`src/rtl/control_sequencer_pkg.sv`:
```
// Shared nic8 sequencer definitions: src/dst codes, HALT opcode, FSM state
// encodings and the control-word layout shared with the register file.
package control_sequencer_pkg;

  localparam logic [2:0] SRC_ALU = 3'd0;
  localparam logic [2:0] SRC_A   = 3'd1;
  localparam logic [2:0] SRC_X   = 3'd2;
  localparam logic [2:0] SRC_ROM = 3'd3;
  localparam logic [2:0] SRC_RAM = 3'd4;

  localparam logic [2:0] DST_A   = 3'd0;
  localparam logic [2:0] DST_B   = 3'd1;
  localparam logic [2:0] DST_X   = 3'd2;
  localparam logic [2:0] DST_Q   = 3'd3;
  localparam logic [2:0] DST_PC  = 3'd4;
  localparam logic [2:0] DST_RAM = 3'd5;
  localparam logic [2:0] DST_JZ  = 3'd6;
  localparam logic [2:0] DST_JC  = 3'd7;

  localparam logic [7:0] OP_HALT = 8'hFF;

  localparam logic [1:0] ST_FETCH = 2'd0;
  localparam logic [1:0] ST_EXEC  = 2'd1;
  localparam logic [1:0] ST_HALT  = 2'd2;

  // Field order mirrors the register file's control-word unpacking.
  typedef struct packed {
    logic load_ir;
    logic load_a;
    logic load_b;
    logic load_x;
    logic load_q;
    logic load_pc;
    logic load_mem;
    logic inc_pc;
    logic assert_bar_a;
    logic assert_bar_x;
    logic assert_bar_rom;
    logic assert_bar_alu;
    logic assert_bar_ram;
  } ctrl_t;

  localparam ctrl_t CTRL_IDLE = 13'b0000000_0_11111;

  function automatic logic is_halt(input logic [7:0] ir);
    return ir == OP_HALT;
  endfunction

endpackage

```
`src/rtl/control_sequencer_if.sv`:
```
// Control bus between the sequencer (master) and the datapath/register file (slave).
interface control_sequencer_if #(parameter int COUNT_W = 16);
  logic               run;
  logic [7:0]         dbus;
  logic               zero_flag;
  logic               carry_flag;
  logic               load_ir;
  logic               load_a;
  logic               load_b;
  logic               load_x;
  logic               load_q;
  logic               load_pc;
  logic               load_mem;
  logic               inc_pc;
  logic               assert_bar_a;
  logic               assert_bar_x;
  logic               assert_bar_rom;
  logic               assert_bar_alu;
  logic               assert_bar_ram;
  logic [1:0]         alu_op;
  logic               halted;
  logic [7:0]         ir;
  logic [COUNT_W-1:0] instr_count;

  modport master (
    input  run, dbus, zero_flag, carry_flag,
    output load_ir, load_a, load_b, load_x, load_q, load_pc, load_mem, inc_pc,
           assert_bar_a, assert_bar_x, assert_bar_rom, assert_bar_alu, assert_bar_ram,
           alu_op, halted, ir, instr_count
  );

  modport slave (
    output run, dbus, zero_flag, carry_flag,
    input  load_ir, load_a, load_b, load_x, load_q, load_pc, load_mem, inc_pc,
           assert_bar_a, assert_bar_x, assert_bar_rom, assert_bar_alu, assert_bar_ram,
           alu_op, halted, ir, instr_count
  );
endinterface

```
`src/rtl/control_sequencer_seq_decode.sv`:
```
// Combinational decode of {state, ir, flags, run} into load strobes and
// active-low bus enables; only one src case can fire, so one driver at most.
module control_sequencer_seq_decode
  import control_sequencer_pkg::*;
(
  input  logic [1:0] i_state,
  input  logic [7:0] i_ir,
  input  logic       i_zero,
  input  logic       i_carry,
  input  logic       i_run,
  output ctrl_t      o_ctrl
);

  logic [2:0] w_src;
  logic [2:0] w_dst;

  assign w_src = i_ir[7:5];
  assign w_dst = i_ir[4:2];

  always_comb begin
    o_ctrl = CTRL_IDLE;
    if (i_run) begin
      case (i_state)
        ST_FETCH: begin
          o_ctrl.assert_bar_rom = 1'b0;
          o_ctrl.load_ir        = 1'b1;
          o_ctrl.inc_pc         = 1'b1;
        end
        ST_EXEC: begin
          // src 5..7 (HALT included) is a NOP: no driver and no destination load
          if (!is_halt(i_ir) && w_src <= SRC_RAM) begin
            case (w_src)
              SRC_ALU: o_ctrl.assert_bar_alu = 1'b0;
              SRC_A:   o_ctrl.assert_bar_a   = 1'b0;
              SRC_X:   o_ctrl.assert_bar_x   = 1'b0;
              SRC_ROM: begin
                o_ctrl.assert_bar_rom = 1'b0;
                o_ctrl.inc_pc         = 1'b1;
              end
              default: o_ctrl.assert_bar_ram = 1'b0;
            endcase
            case (w_dst)
              DST_A:   o_ctrl.load_a   = 1'b1;
              DST_B:   o_ctrl.load_b   = 1'b1;
              DST_X:   o_ctrl.load_x   = 1'b1;
              DST_Q:   o_ctrl.load_q   = 1'b1;
              DST_PC:  o_ctrl.load_pc  = 1'b1;
              DST_RAM: o_ctrl.load_mem = 1'b1;
              DST_JZ:  o_ctrl.load_pc  = i_zero;
              default: o_ctrl.load_pc  = i_carry;
            endcase
          end
        end
        default: ;
      endcase
    end
  end

endmodule

```
`src/rtl/control_sequencer.sv`:
```
// Fetch/execute sequencer: holds the FSM, instruction register and retired
// count; strobes come from registered state/ir only, never from dbus directly.
module control_sequencer
  import control_sequencer_pkg::*;
#(
  parameter int COUNT_W = 16
) (
  input  logic                 clk,
  input  logic                 reset,
  control_sequencer_if.master  bus
);

  logic [1:0]         r_state;
  logic [7:0]         r_ir;
  logic [COUNT_W-1:0] r_count;
  ctrl_t              w_ctrl;

  always_ff @(posedge clk) begin
    if (reset) begin
      r_state <= ST_FETCH;
      r_ir    <= 8'h00;
      r_count <= '0;
    end else if (bus.run) begin
      case (r_state)
        ST_FETCH: begin
          r_ir    <= bus.dbus;
          r_state <= ST_EXEC;
        end
        ST_EXEC: begin
          if (is_halt(r_ir)) begin
            r_state <= ST_HALT;
          end else begin
            r_state <= ST_FETCH;
            r_count <= r_count + COUNT_W'(1);
          end
        end
        default: r_state <= ST_HALT;
      endcase
    end
  end

  control_sequencer_seq_decode u_decode (
    .i_state (r_state),
    .i_ir    (r_ir),
    .i_zero  (bus.zero_flag),
    .i_carry (bus.carry_flag),
    .i_run   (bus.run),
    .o_ctrl  (w_ctrl)
  );

  assign bus.load_ir        = w_ctrl.load_ir;
  assign bus.load_a         = w_ctrl.load_a;
  assign bus.load_b         = w_ctrl.load_b;
  assign bus.load_x         = w_ctrl.load_x;
  assign bus.load_q         = w_ctrl.load_q;
  assign bus.load_pc        = w_ctrl.load_pc;
  assign bus.load_mem       = w_ctrl.load_mem;
  assign bus.inc_pc         = w_ctrl.inc_pc;
  assign bus.assert_bar_a   = w_ctrl.assert_bar_a;
  assign bus.assert_bar_x   = w_ctrl.assert_bar_x;
  assign bus.assert_bar_rom = w_ctrl.assert_bar_rom;
  assign bus.assert_bar_alu = w_ctrl.assert_bar_alu;
  assign bus.assert_bar_ram = w_ctrl.assert_bar_ram;
  assign bus.alu_op         = r_ir[1:0];
  assign bus.halted         = (r_state == ST_HALT);
  assign bus.ir             = r_ir;
  assign bus.instr_count    = r_count;

endmodule
```
`src/flat_wrapper.sv`:
```
// flat-port wrapper written by rule: the top's interface ports become plain ports
module control_sequencer_flat import control_sequencer_pkg::*;
#(
  parameter int COUNT_W = 16
)
  (clk, reset, bus_run, bus_dbus, bus_zero_flag, bus_carry_flag, bus_load_ir, bus_load_a, bus_load_b, bus_load_x, bus_load_q, bus_load_pc, bus_load_mem, bus_inc_pc, bus_assert_bar_a, bus_assert_bar_x, bus_assert_bar_rom, bus_assert_bar_alu, bus_assert_bar_ram, bus_alu_op, bus_halted, bus_ir, bus_instr_count);
  control_sequencer_if #(.COUNT_W(COUNT_W)) bus_i ();
  input  logic clk;
  input  logic reset;
  input wire logic [$bits(bus_i.run)-1:0] bus_run;
  input wire logic [$bits(bus_i.dbus)-1:0] bus_dbus;
  input wire logic [$bits(bus_i.zero_flag)-1:0] bus_zero_flag;
  input wire logic [$bits(bus_i.carry_flag)-1:0] bus_carry_flag;
  output wire logic [$bits(bus_i.load_ir)-1:0] bus_load_ir;
  output wire logic [$bits(bus_i.load_a)-1:0] bus_load_a;
  output wire logic [$bits(bus_i.load_b)-1:0] bus_load_b;
  output wire logic [$bits(bus_i.load_x)-1:0] bus_load_x;
  output wire logic [$bits(bus_i.load_q)-1:0] bus_load_q;
  output wire logic [$bits(bus_i.load_pc)-1:0] bus_load_pc;
  output wire logic [$bits(bus_i.load_mem)-1:0] bus_load_mem;
  output wire logic [$bits(bus_i.inc_pc)-1:0] bus_inc_pc;
  output wire logic [$bits(bus_i.assert_bar_a)-1:0] bus_assert_bar_a;
  output wire logic [$bits(bus_i.assert_bar_x)-1:0] bus_assert_bar_x;
  output wire logic [$bits(bus_i.assert_bar_rom)-1:0] bus_assert_bar_rom;
  output wire logic [$bits(bus_i.assert_bar_alu)-1:0] bus_assert_bar_alu;
  output wire logic [$bits(bus_i.assert_bar_ram)-1:0] bus_assert_bar_ram;
  output wire logic [$bits(bus_i.alu_op)-1:0] bus_alu_op;
  output wire logic [$bits(bus_i.halted)-1:0] bus_halted;
  output wire logic [$bits(bus_i.ir)-1:0] bus_ir;
  output wire logic [$bits(bus_i.instr_count)-1:0] bus_instr_count;
  assign bus_i.run = bus_run;
  assign bus_i.dbus = bus_dbus;
  assign bus_i.zero_flag = bus_zero_flag;
  assign bus_i.carry_flag = bus_carry_flag;
  assign bus_load_ir = bus_i.load_ir;
  assign bus_load_a = bus_i.load_a;
  assign bus_load_b = bus_i.load_b;
  assign bus_load_x = bus_i.load_x;
  assign bus_load_q = bus_i.load_q;
  assign bus_load_pc = bus_i.load_pc;
  assign bus_load_mem = bus_i.load_mem;
  assign bus_inc_pc = bus_i.inc_pc;
  assign bus_assert_bar_a = bus_i.assert_bar_a;
  assign bus_assert_bar_x = bus_i.assert_bar_x;
  assign bus_assert_bar_rom = bus_i.assert_bar_rom;
  assign bus_assert_bar_alu = bus_i.assert_bar_alu;
  assign bus_assert_bar_ram = bus_i.assert_bar_ram;
  assign bus_alu_op = bus_i.alu_op;
  assign bus_halted = bus_i.halted;
  assign bus_ir = bus_i.ir;
  assign bus_instr_count = bus_i.instr_count;
  control_sequencer #(.COUNT_W(COUNT_W)) u_core (.clk(clk), .reset(reset), .bus(bus_i));
endmodule
```
`config.mk`:
```
export PLATFORM = ihp-sg13g2
export DESIGN_NAME = control_sequencer_flat
export DESIGN_NICKNAME = d
export VERILOG_FILES = /design/src/rtl/control_sequencer_pkg.sv /design/src/rtl/control_sequencer_if.sv /design/src/rtl/control_sequencer_seq_decode.sv /design/src/rtl/control_sequencer.sv /design/src/flat_wrapper.sv
export SDC_FILE = /design/constraint.sdc
export NUM_CORES = 1
export LEC_CHECK = 0
export ABC_AREA = 0
export BUFFER_PORTS_ARGS = -buffer_cell sg13g2_buf_4
export CAP_MARGIN = 20
export CORE_MARGIN = 25
export CORE_UTILIZATION = 45
export CTS_CLUSTER_DIAMETER = 40
export DETAILED_ROUTE_END_ITERATION = 7
export GPL_TIMING_DRIVEN = 0
export PLACE_DENSITY = 0.72
export SLEW_MARGIN = 15
export SYNTH_ARGS = -nofsm -noshare
export SYNTH_HDL_FRONTEND = slang
export SYNTH_SLANG_ARGS = --single-unit
```
`constraint.sdc`:
```
create_clock -name clk -period 1.25 [get_ports clk]
set_input_delay 0.0625 -clock clk [delete_from_list [all_inputs] [get_ports clk]]
set_output_delay 0.0625 -clock clk [all_outputs]
set_load 0.05 [all_outputs]
```
==> After elaboration in Yosys (flattened, before gate mapping) <==
Index checks and enable logic that the tools add are counted.
{ "totals": {"wordCells": 49, "regBits": 26, "inputBits": 13} }
{ "classes": {"n_reduce_logical": 9, "bitwise": 1, "order_cmp": 1, "add_sub_neg": 1, "eq_ne": 12, "n_mux": 22} }
{ "op_table": {"columns": ["cell", "count"], "rows": [
  ["adder 16 x 1 -> 16 bit, second input constant", 1],
  ["2-to-1 mux 13 bit", 1],
  ["equality test 3 x 2 -> 1 bit, second input constant", 4],
  ["2-to-1 mux 1 bit", 12],
  ["2-to-1 mux 12 bit", 1],
  ["equality test 3 bit, second input constant", 3],
  ["equality test 8 bit, second input constant", 1],
  ["equality test 3 x 1 -> 1 bit, second input constant", 2],
  ["zero test 3 bit", 2],
  ["2-to-1 mux 2 bit", 3],
  ["2-to-1 mux 6 bit", 1],
  ["OR reduction 5 bit", 1],
  ["one-hot mux 1 bit (2 select lines)", 2],
  ["one-hot mux 2 bit (2 select lines)", 1],
  ["OR reduction 4 bit", 1],
  ["less-or-equal comparator 3 bit, second input constant", 1],
  ["one-hot mux 1 bit (3 select lines)", 1],
  ["AND reduction 3 bit", 1],
  ["equality test 2 x 1 -> 1 bit, second input constant", 1],
  ["equality test 2 bit, second input constant", 1],
  ["zero test 2 bit", 1],
  ["AND reduction 2 bit", 1],
  ["logical AND 1 bit", 1],
  ["zero test 1 bit", 1],
  ["inverter 1 bit", 1]
]} }

==> Depth between registers and ports, before layout <==
Gate-level depths: netlist (run 1).
{ "logic_depth": {"depth_word": 6, "ltp_mapped": 6} }

==> By module <==
From an unflattened synthesis (run 1), not the netlist that was laid out.
{ "unflattened": {"cells_unflattened": 184, "area_unflattened_um2": 2757.9} }
{ "modules_own_cells": {"columns": ["module", "area_each_um2", "cells_each", "n_inst", "seq_area_each_um2"], "rows": [
  ["control_sequencer", 2494.8, 152, 1, 1273.7],
  ["control_sequencer_seq_decode", 263.1, 32, 1, 0.0]
]} }

==> Least setup slack after synthesis (run 1) <==
No wires, ideal clock.
{ "synth_timing": {"path_type": "reg2reg", "startpoint": "register u_core.r_count[7] (netlist: u_core.bus.instr_count[7])", "endpoint": "register u_core.r_count[13] (netlist: u_core.bus.instr_count[13])", "arrival_ns": 1.117, "required_time_ns": 1.128, "slack_ns": 0.011, "stages_incl_launch_ff": 5, "path_cell_list": "dfrbpq_1 -> and4_1 -> nand3_1 -> nor4_1 -> mux2_1"} }
{ "synth_via": {"elab_chain_cells": 1} }
{ "synth_lines": {"columns": ["item", "line_no", "source"], "rows": [
  ["start: declaration", "control_sequencer.sv:15", "logic [COUNT_W-1:0] r_count;"],
  ["start signal: assignment", "control_sequencer.sv:34", "r_count <= r_count + COUNT_W'(1);"],
  ["adder 16 x 1 -> 16 bit", "control_sequencer.sv:34", null]
]} }
Every way passes these cells.
A chain may end at the register's enable or synchronous reset.

==> Worst setup path in the final report (run 1) <==
{ "layout_timing": {"startpoint": "register u_core.r_count[2] (netlist: u_core.bus.instr_count[2])", "endpoint": "register u_core.r_count[12] (netlist: u_core.bus.instr_count[12])"} }
The elaborated chain is that of the path after synthesis.

==> results of run 1 <==
[worst max-delay path, delay by kind of cell, from the launching register on]
kind	cells	cell delay, ns
and+or+nand+nor	3	0.48
muxes	1	0.18
DFF	1	0.23
buffers and inverters	2	0.19
[state kept, by name, indices dropped and copies added, names as in the netlist]
register	cells
u_core.bus.instr_count	16
u_core.bus.ir	8
u_core.r_state	2
[through the flow]
stage	TNS, ns	cells	hold WS (ns)	power [W]	cell area, um^2
floorplan	0	204	0.1660	0.001288	2950
detailed placement	-0.2998	265	0.2360	0.001373	3763
global placement	0	255	0.2355	0.001366	3690
finish	0	280	0.03301	0.001695	4001
global route	-0.05018	280	0.01241	0.001760	4001
CTS	-0.04887	272	0.02367	0.001704	3854
[metal layers]
layer   share of wire  up-vias
Metal2           0.60      608
Metal4          0.015        2
Metal5         0.0011        -
Metal3           0.38       18
Metal1              -      806
[where the power goes]
group          internal [W]  switching (W)
Clock              0.000153       0.000179
Combinational     0.0000781       0.000120
Sequential          0.00115      0.0000179
Total               0.00138       0.000317
[cells in the final DEF, fill, tap and decap left out, types with 2 or more instances in the layout]
master,instances
mux2_1,13
tiehi,26
nand3_1,10
nor4_1,2
buf_4,59
nor3_2,6
or3_2,2
dfrbpq_1,21
o21ai_1,5
buf_2,4
nor3_1,5
nand4_1,4
dfrbpq_2,5
nor2_1,19
inv_1,8
buf_1,19
a21oi_1,13
nand3b_1,6
or3_1,2
buf_8,2
nor4_2,2
nor2b_1,14
nand2_1,26
[worst paths after layout]
kind	start	endpoint	cells past startpoint
setup / recovery	u_core.bus.instr_count[2]	u_core.bus.instr_count[12]	6
hold / removal	bus_dbus[5]	u_core.bus.ir[5]	3
setup reg to reg	u_core.bus.instr_count[2]	u_core.bus.instr_count[12]	6
hold reg to reg	u_core.r_state[0]	u_core.r_state[0]	2
[layout make-up]
type,count,area share
clock inverter,2,0.002721
multi-input combinational,133,0.3429
buffer,12,0.03129
tie,26,0.04717
timing repair buffer,69,0.2272
inverter,7,0.009977
clock buffer,5,0.01814
sequential,26,0.3206
[timing repair]
action,in CTS,in global routing
setup buffers,0,8
resized for setup,4,16
pin swaps,1,5
setup endpoints to repair,12,22
hold endpoints to repair,0,0
hold buffers,0,0
[kinds of logic (layout without fill, tap and decap cells)]
logic type	Yosys count	in the layout	synth area share
AND/OR/NAND/NOR	102	102	0.3342
buffers and inverters	19	95	0.05898
other	1	26	0.002621
AO/OA/AOI/OAI	18	18	0.05898
multiplexers	13	13	0.08519
flip-flops	26	26	0.4600
==> flow_summary_export.csv, run 1 <==
group,metric,value,unit
global_route,grt-ovfl-total,0,
place,port_buffers,51,
finish,syn2layout_area_growth,44.50,%
die,core,0.005879,mm^2
sta,slew_viol_final,0,
yosys,synth_warnings,1,
sta,tightest_slew,0.1792,ns
sta,hold_violations,0,
sta,setup_violations,0,
yosys,avgSynthCellArea,15.47,um^2
min_path,hp-class,"primary input to flip-flop",
finish,fin_util,0.6806,
drt,dr.pass1.iters,4,
die,start_util,0.4710,
sta,slew-limit-headroom,0.9285,
sta,fin_skew,0.008041,ns
finish,n_antenna_cell,0,
clocking,cts_tree,"done",
yosys,synth_cells,179,
global_route,top_usage_layer,"Metal2",
setup_path,r2r_slack,0.05,ns
global_route,grt_pass1_vias,1402,
global_route,use_metal3,0.07331,
die,io_pins,53,
drt,dr.first_iter.drc_count,47,
setup_path,critical_path_class,"flip-flop to flip-flop",
sta,drv_fanout,0,
global_route,grt_pass1_wl,9360,um
place,dp_slack,-0.07189,ns
clocking,clock_sinks,26,
pwr,ir_worst_vdd,4370,uV
drt,ant_nets,0,
sta,finalCritPeriodShare,0.9598,
die,fp.dieW,128.4,um
setup_path,slowest_delay,0.23,ns
global_route,grt_start_max_net_pins,9,
drt,wl_metal4,94,um
pwr,leakage,140.3,nW
drt,routed_wl,6164,um
yosys,ys_ff_latch,26,
clocking,clkTransAtPathRegs,0.05,ns
sta,finalCriticalPeriod,1.200,ns
setup_path,crit_fanout,8,
yosys,synth_top_area_frac,0.4600,
setup_path,cp_cell_sequence,"nand4_1, or3_1, buf_4, buf_4, nor4_2, mux2_1",
sta,fmax,833.5,MHz
clocking,root_buffer,"buf_4",
clocking,numCtsBuffers,5,
die,rows,20,
yosys,synth_top_cells_by_area,"dfrbpq_1 46%, mux2_1 8.5%, nand2_1 6.8%, nor2_1 5.2%, nor2b_1 4.6%",
drt,drc,0,
die,die_y,128.4,um
finish,fillers,301,
setup_path,required,1.33,ns
clocking,clkLatencyLatePin,0.20,ns
finish,multi_input_area,0.001372,mm^2
outcome,status,"complete, no violations",
yosys,yosys_most_used_dff,"dfrbpq_1",
setup_path,crit_arrival,1.28,ns
drt,drt-metal2-wl,3699,um
die,tapCellCount,0,
setup_path,critPathLaunchType,"flip-flop",
drt,routedWlPerCell,22.01,um
global_route,antenna_found_initial,0,
global_route,grt_util_metal4,0,
drt,num_vias,1434,
yosys,synth_largest_area_cell,"dfrbpq_1",
die,die_area,0.01650,mm^2
yosys,synthTopCellsByCount,"26 x dfrbpq_1, 26 x nand2_1, 20 x nor2_1",
global_route,grt_use_metal2,0.1427,
finish,drive_gt1_frac,0.2964,
clocking,cts_htree_levels,2,
clocking,ctsLongestPathBuffers,2,
setup_path,end_kind,"flip-flop",
yosys,synth_area,0.002769,mm^2
setup_path,cpMaxStageDelayCell,"dfrbpq_1",
yosys,ys_seq_area_frac,0.4600,
drt,wl_metal3,2364,um
place,dp_hpwl,4917,um
global_route,grt_util_all_layers,0.05196,
sta,rsz0062_at_grt,"yes",
finish,nNetsFinal,293,
setup_path,cpMostUsedCell,"buf_4",
place,gp_congestion,0.5269,
pwr,power_density,423.8,mW/mm^2
yosys,synth_cell_types,25,
sta,worst_slack,0.05029,ns
flow_run,drv_cap,0,
drt,routed_via_density,5.121,
finish,final-seq-area,0.001283,mm^2
Power figures use the tool's default switching activity.
==> run 2, diff against run 1 <==
- SETUP_SLACK_MARGIN: not set -> 0.2
==> run 2 against run 1 <==
Net effect: critical endpoint is now u_core.bus.instr_count[9]; highest routed layer is now Metal4; sequential power about the same; hold slack improved by 0.0013 ns; sequential share of layout area fell by 3.9 points; worst setup slack improved by 0.041 ns; sequential cell count did not move; power grew 3.4%.
==> flow_summary_export.csv, run 2 (synthesis gave the netlist of run 1 again) <==
group,metric,value,unit
pwr,seqPwrFrac,0.664,
drt,wl_metal3,2582,um
setup_path,required,1.34,ns
sta,fmax,862.9,MHz
sta,slew_viol_final,0,
finish,stdcell_count,319,
sta,setup_violations,0,
sta,slew-limit-headroom,0.9127,
die,core,0.005879,mm^2
pwr,switching_power,0.0003367,W
global_route,grt_pass1_vias,1530,
flow_run,drv_cap,0,
clocking,hold_buffers,0,
clocking,cts_htree_levels,2,
die,tapCellCount,0,
drt,dr.first_iter.drc_count,44,
pwr,swShare,0.1921,
drt,routed_wl,7082,um
global_route,grt_pass1_wl,10100,um
sta,finalCriticalPeriod,1.159,ns
die,io_pins,53,
finish,nNetsFinal,332,
finish,largest_reg_flops,16,
die,fp.dieW,128.4,um
drt,wl_metal4,131,um
sta,drv_fanout,0,
place,dp.cells,265,
clocking,root_buffer,"buf_4",
drt,drt-metal2-wl,4368,um
drt,routed_via_density,4.940,
place,dp_slack,-0.1094,ns
global_route,antenna_found_initial,0,
place,port_buffers,51,
sta,hold_violations,0,
drt,num_vias,1576,
clocking,clock_sinks,26,
drt,routedWlPerCell,22.20,um
clocking,clkTransAtPathRegs,0.05,ns
die,die_area,0.01650,mm^2
setup_path,critical_path_class,"flip-flop to flip-flop",
drt,routed.top_layer,"Metal4",
finish,mostFrequentLayoutCell,"buf_4",
pwr,ir_worst_vdd,3626,uV
drt,drc,0,
sta,finalCritPeriodShare,0.9271,
pwr,p_comb_frac,0.145,
min_path,hp-class,"primary input to flip-flop",
setup_path,crit_fanout,7,
drt,dr.pass1.iters,4,
outcome,status,"complete, no violations",
pwr,clock_power_share,0.191,
global_route,grt_util_all_layers,0.05661,
die,rows,20,
place,dp_hpwl,5029,um
finish,mostFrequentLayoutCells,"55 x buf_4, 43 x buf_1, 26 x tiehi, 24 x nand2_1, 18 x dfrbpq_2",
global_route,grt_start_max_net_pins,9,
clocking,numCtsBuffers,5,
sta,worst_slack,0.09115,ns
setup_path,end_kind,"flip-flop",
global_route,grt-ovfl-total,0,
sta,tightest_slew,0.2189,ns
die,die_y,128.4,um
clocking,clkLatencyLatePin,0.20,ns
pwr,leakage,113.5,nW
drt,ant_nets,0,
clocking,cts_tree,"done",
setup_path,critPathLaunchType,"flip-flop",
finish,drive_gt1_frac,0.3950,
finish,n_antenna_cell,0,
setup_path,crit_arrival,1.25,ns
place,gp_congestion,0.5086,
pwr,intPower,0.001416,W
sta,rsz0062_at_grt,"yes",
clocking,ctsLongestPathBuffers,2,
die,start_util,0.4710,
sta,fin_skew,0.002548,ns
pwr,power_density,378.5,mW/mm^2
finish,syn2layout_area_growth,67.23,%
-- run 2: per-layer routing --
layer,vias up,GRT usage
Metal5,-,0
Metal4,0,0
Metal3,24,0.07905
Metal2,667,0.1565
Metal1,885,-
-- run 2: final timing paths --
check | start | endpoint | slack, ns | cells after the start
setup / recovery | u_core.bus.instr_count[3] | u_core.bus.instr_count[9] | 0.09 | 7
hold / removal | bus_dbus[7] | u_core.bus.ir[7] | 0.03 | 3
setup reg to reg | u_core.bus.instr_count[3] | u_core.bus.instr_count[9] | 0.09 | 7
hold reg to reg | u_core.bus.ir[1] | u_core.bus.ir[1] | 0.32 | 2
-- run 2: power by group through the flow --
stage          clock (W)  combinational [W]  sequential (W)
2_1_floorplan          0          0.0000870         0.00121
3_3_place_gp           0           0.000189         0.00119
3_5_place_dp           0           0.000195         0.00119
4_1_cts         0.000341           0.000217         0.00117
5_1_grt         0.000374           0.000271         0.00116
6_report        0.000335           0.000253         0.00116
-- run 2: per-stage QoR --
step	util	cell area (um^2)	hold WS [ns]	total power [W]	setup TNS (ns)
floorplan	-	3045	0.1660	0.001295	0
global placement	0.6438	3785	0.2361	0.001374	0
detailed placement	0.6562	3857	0.2399	0.001380	-0.3955
CTS	0.7222	4246	0.02853	0.001726	0
global route	0.7877	4630	0.02580	0.001810	-0.004287
finish	0.7877	4630	0.03431	0.001753	0
-- run 2: final cells by class --
cell class                 instances  area (um^2)
timing repair buffer             108         1417
clock buffer                       5        72.58
fill                             261         1248
sequential                        26         1306
inverter                           7        43.55
buffer                            12        137.9
clock inverter                     2        10.89
tie                               26        188.7
multi-input combinational        133         1453
-- run 2: worst max-delay path, cell delays in order, from the launching register on --
cell	delay (ns)
dfrbpq_2	0.21
nand4_1	0.13
or3_1	0.21
buf_8	0.10
buf_16	0.07
buf_4	0.08
nor3_2	0.08
mux2_1	0.17
-- run 2: timing repair --
action / 4_1_cts / 5_1_grt
endpoints found under the setup margin: 27 / 28
gates resized for setup: 26 / 27
setup buffers: 20 / 27
pin swaps: 10 / 17
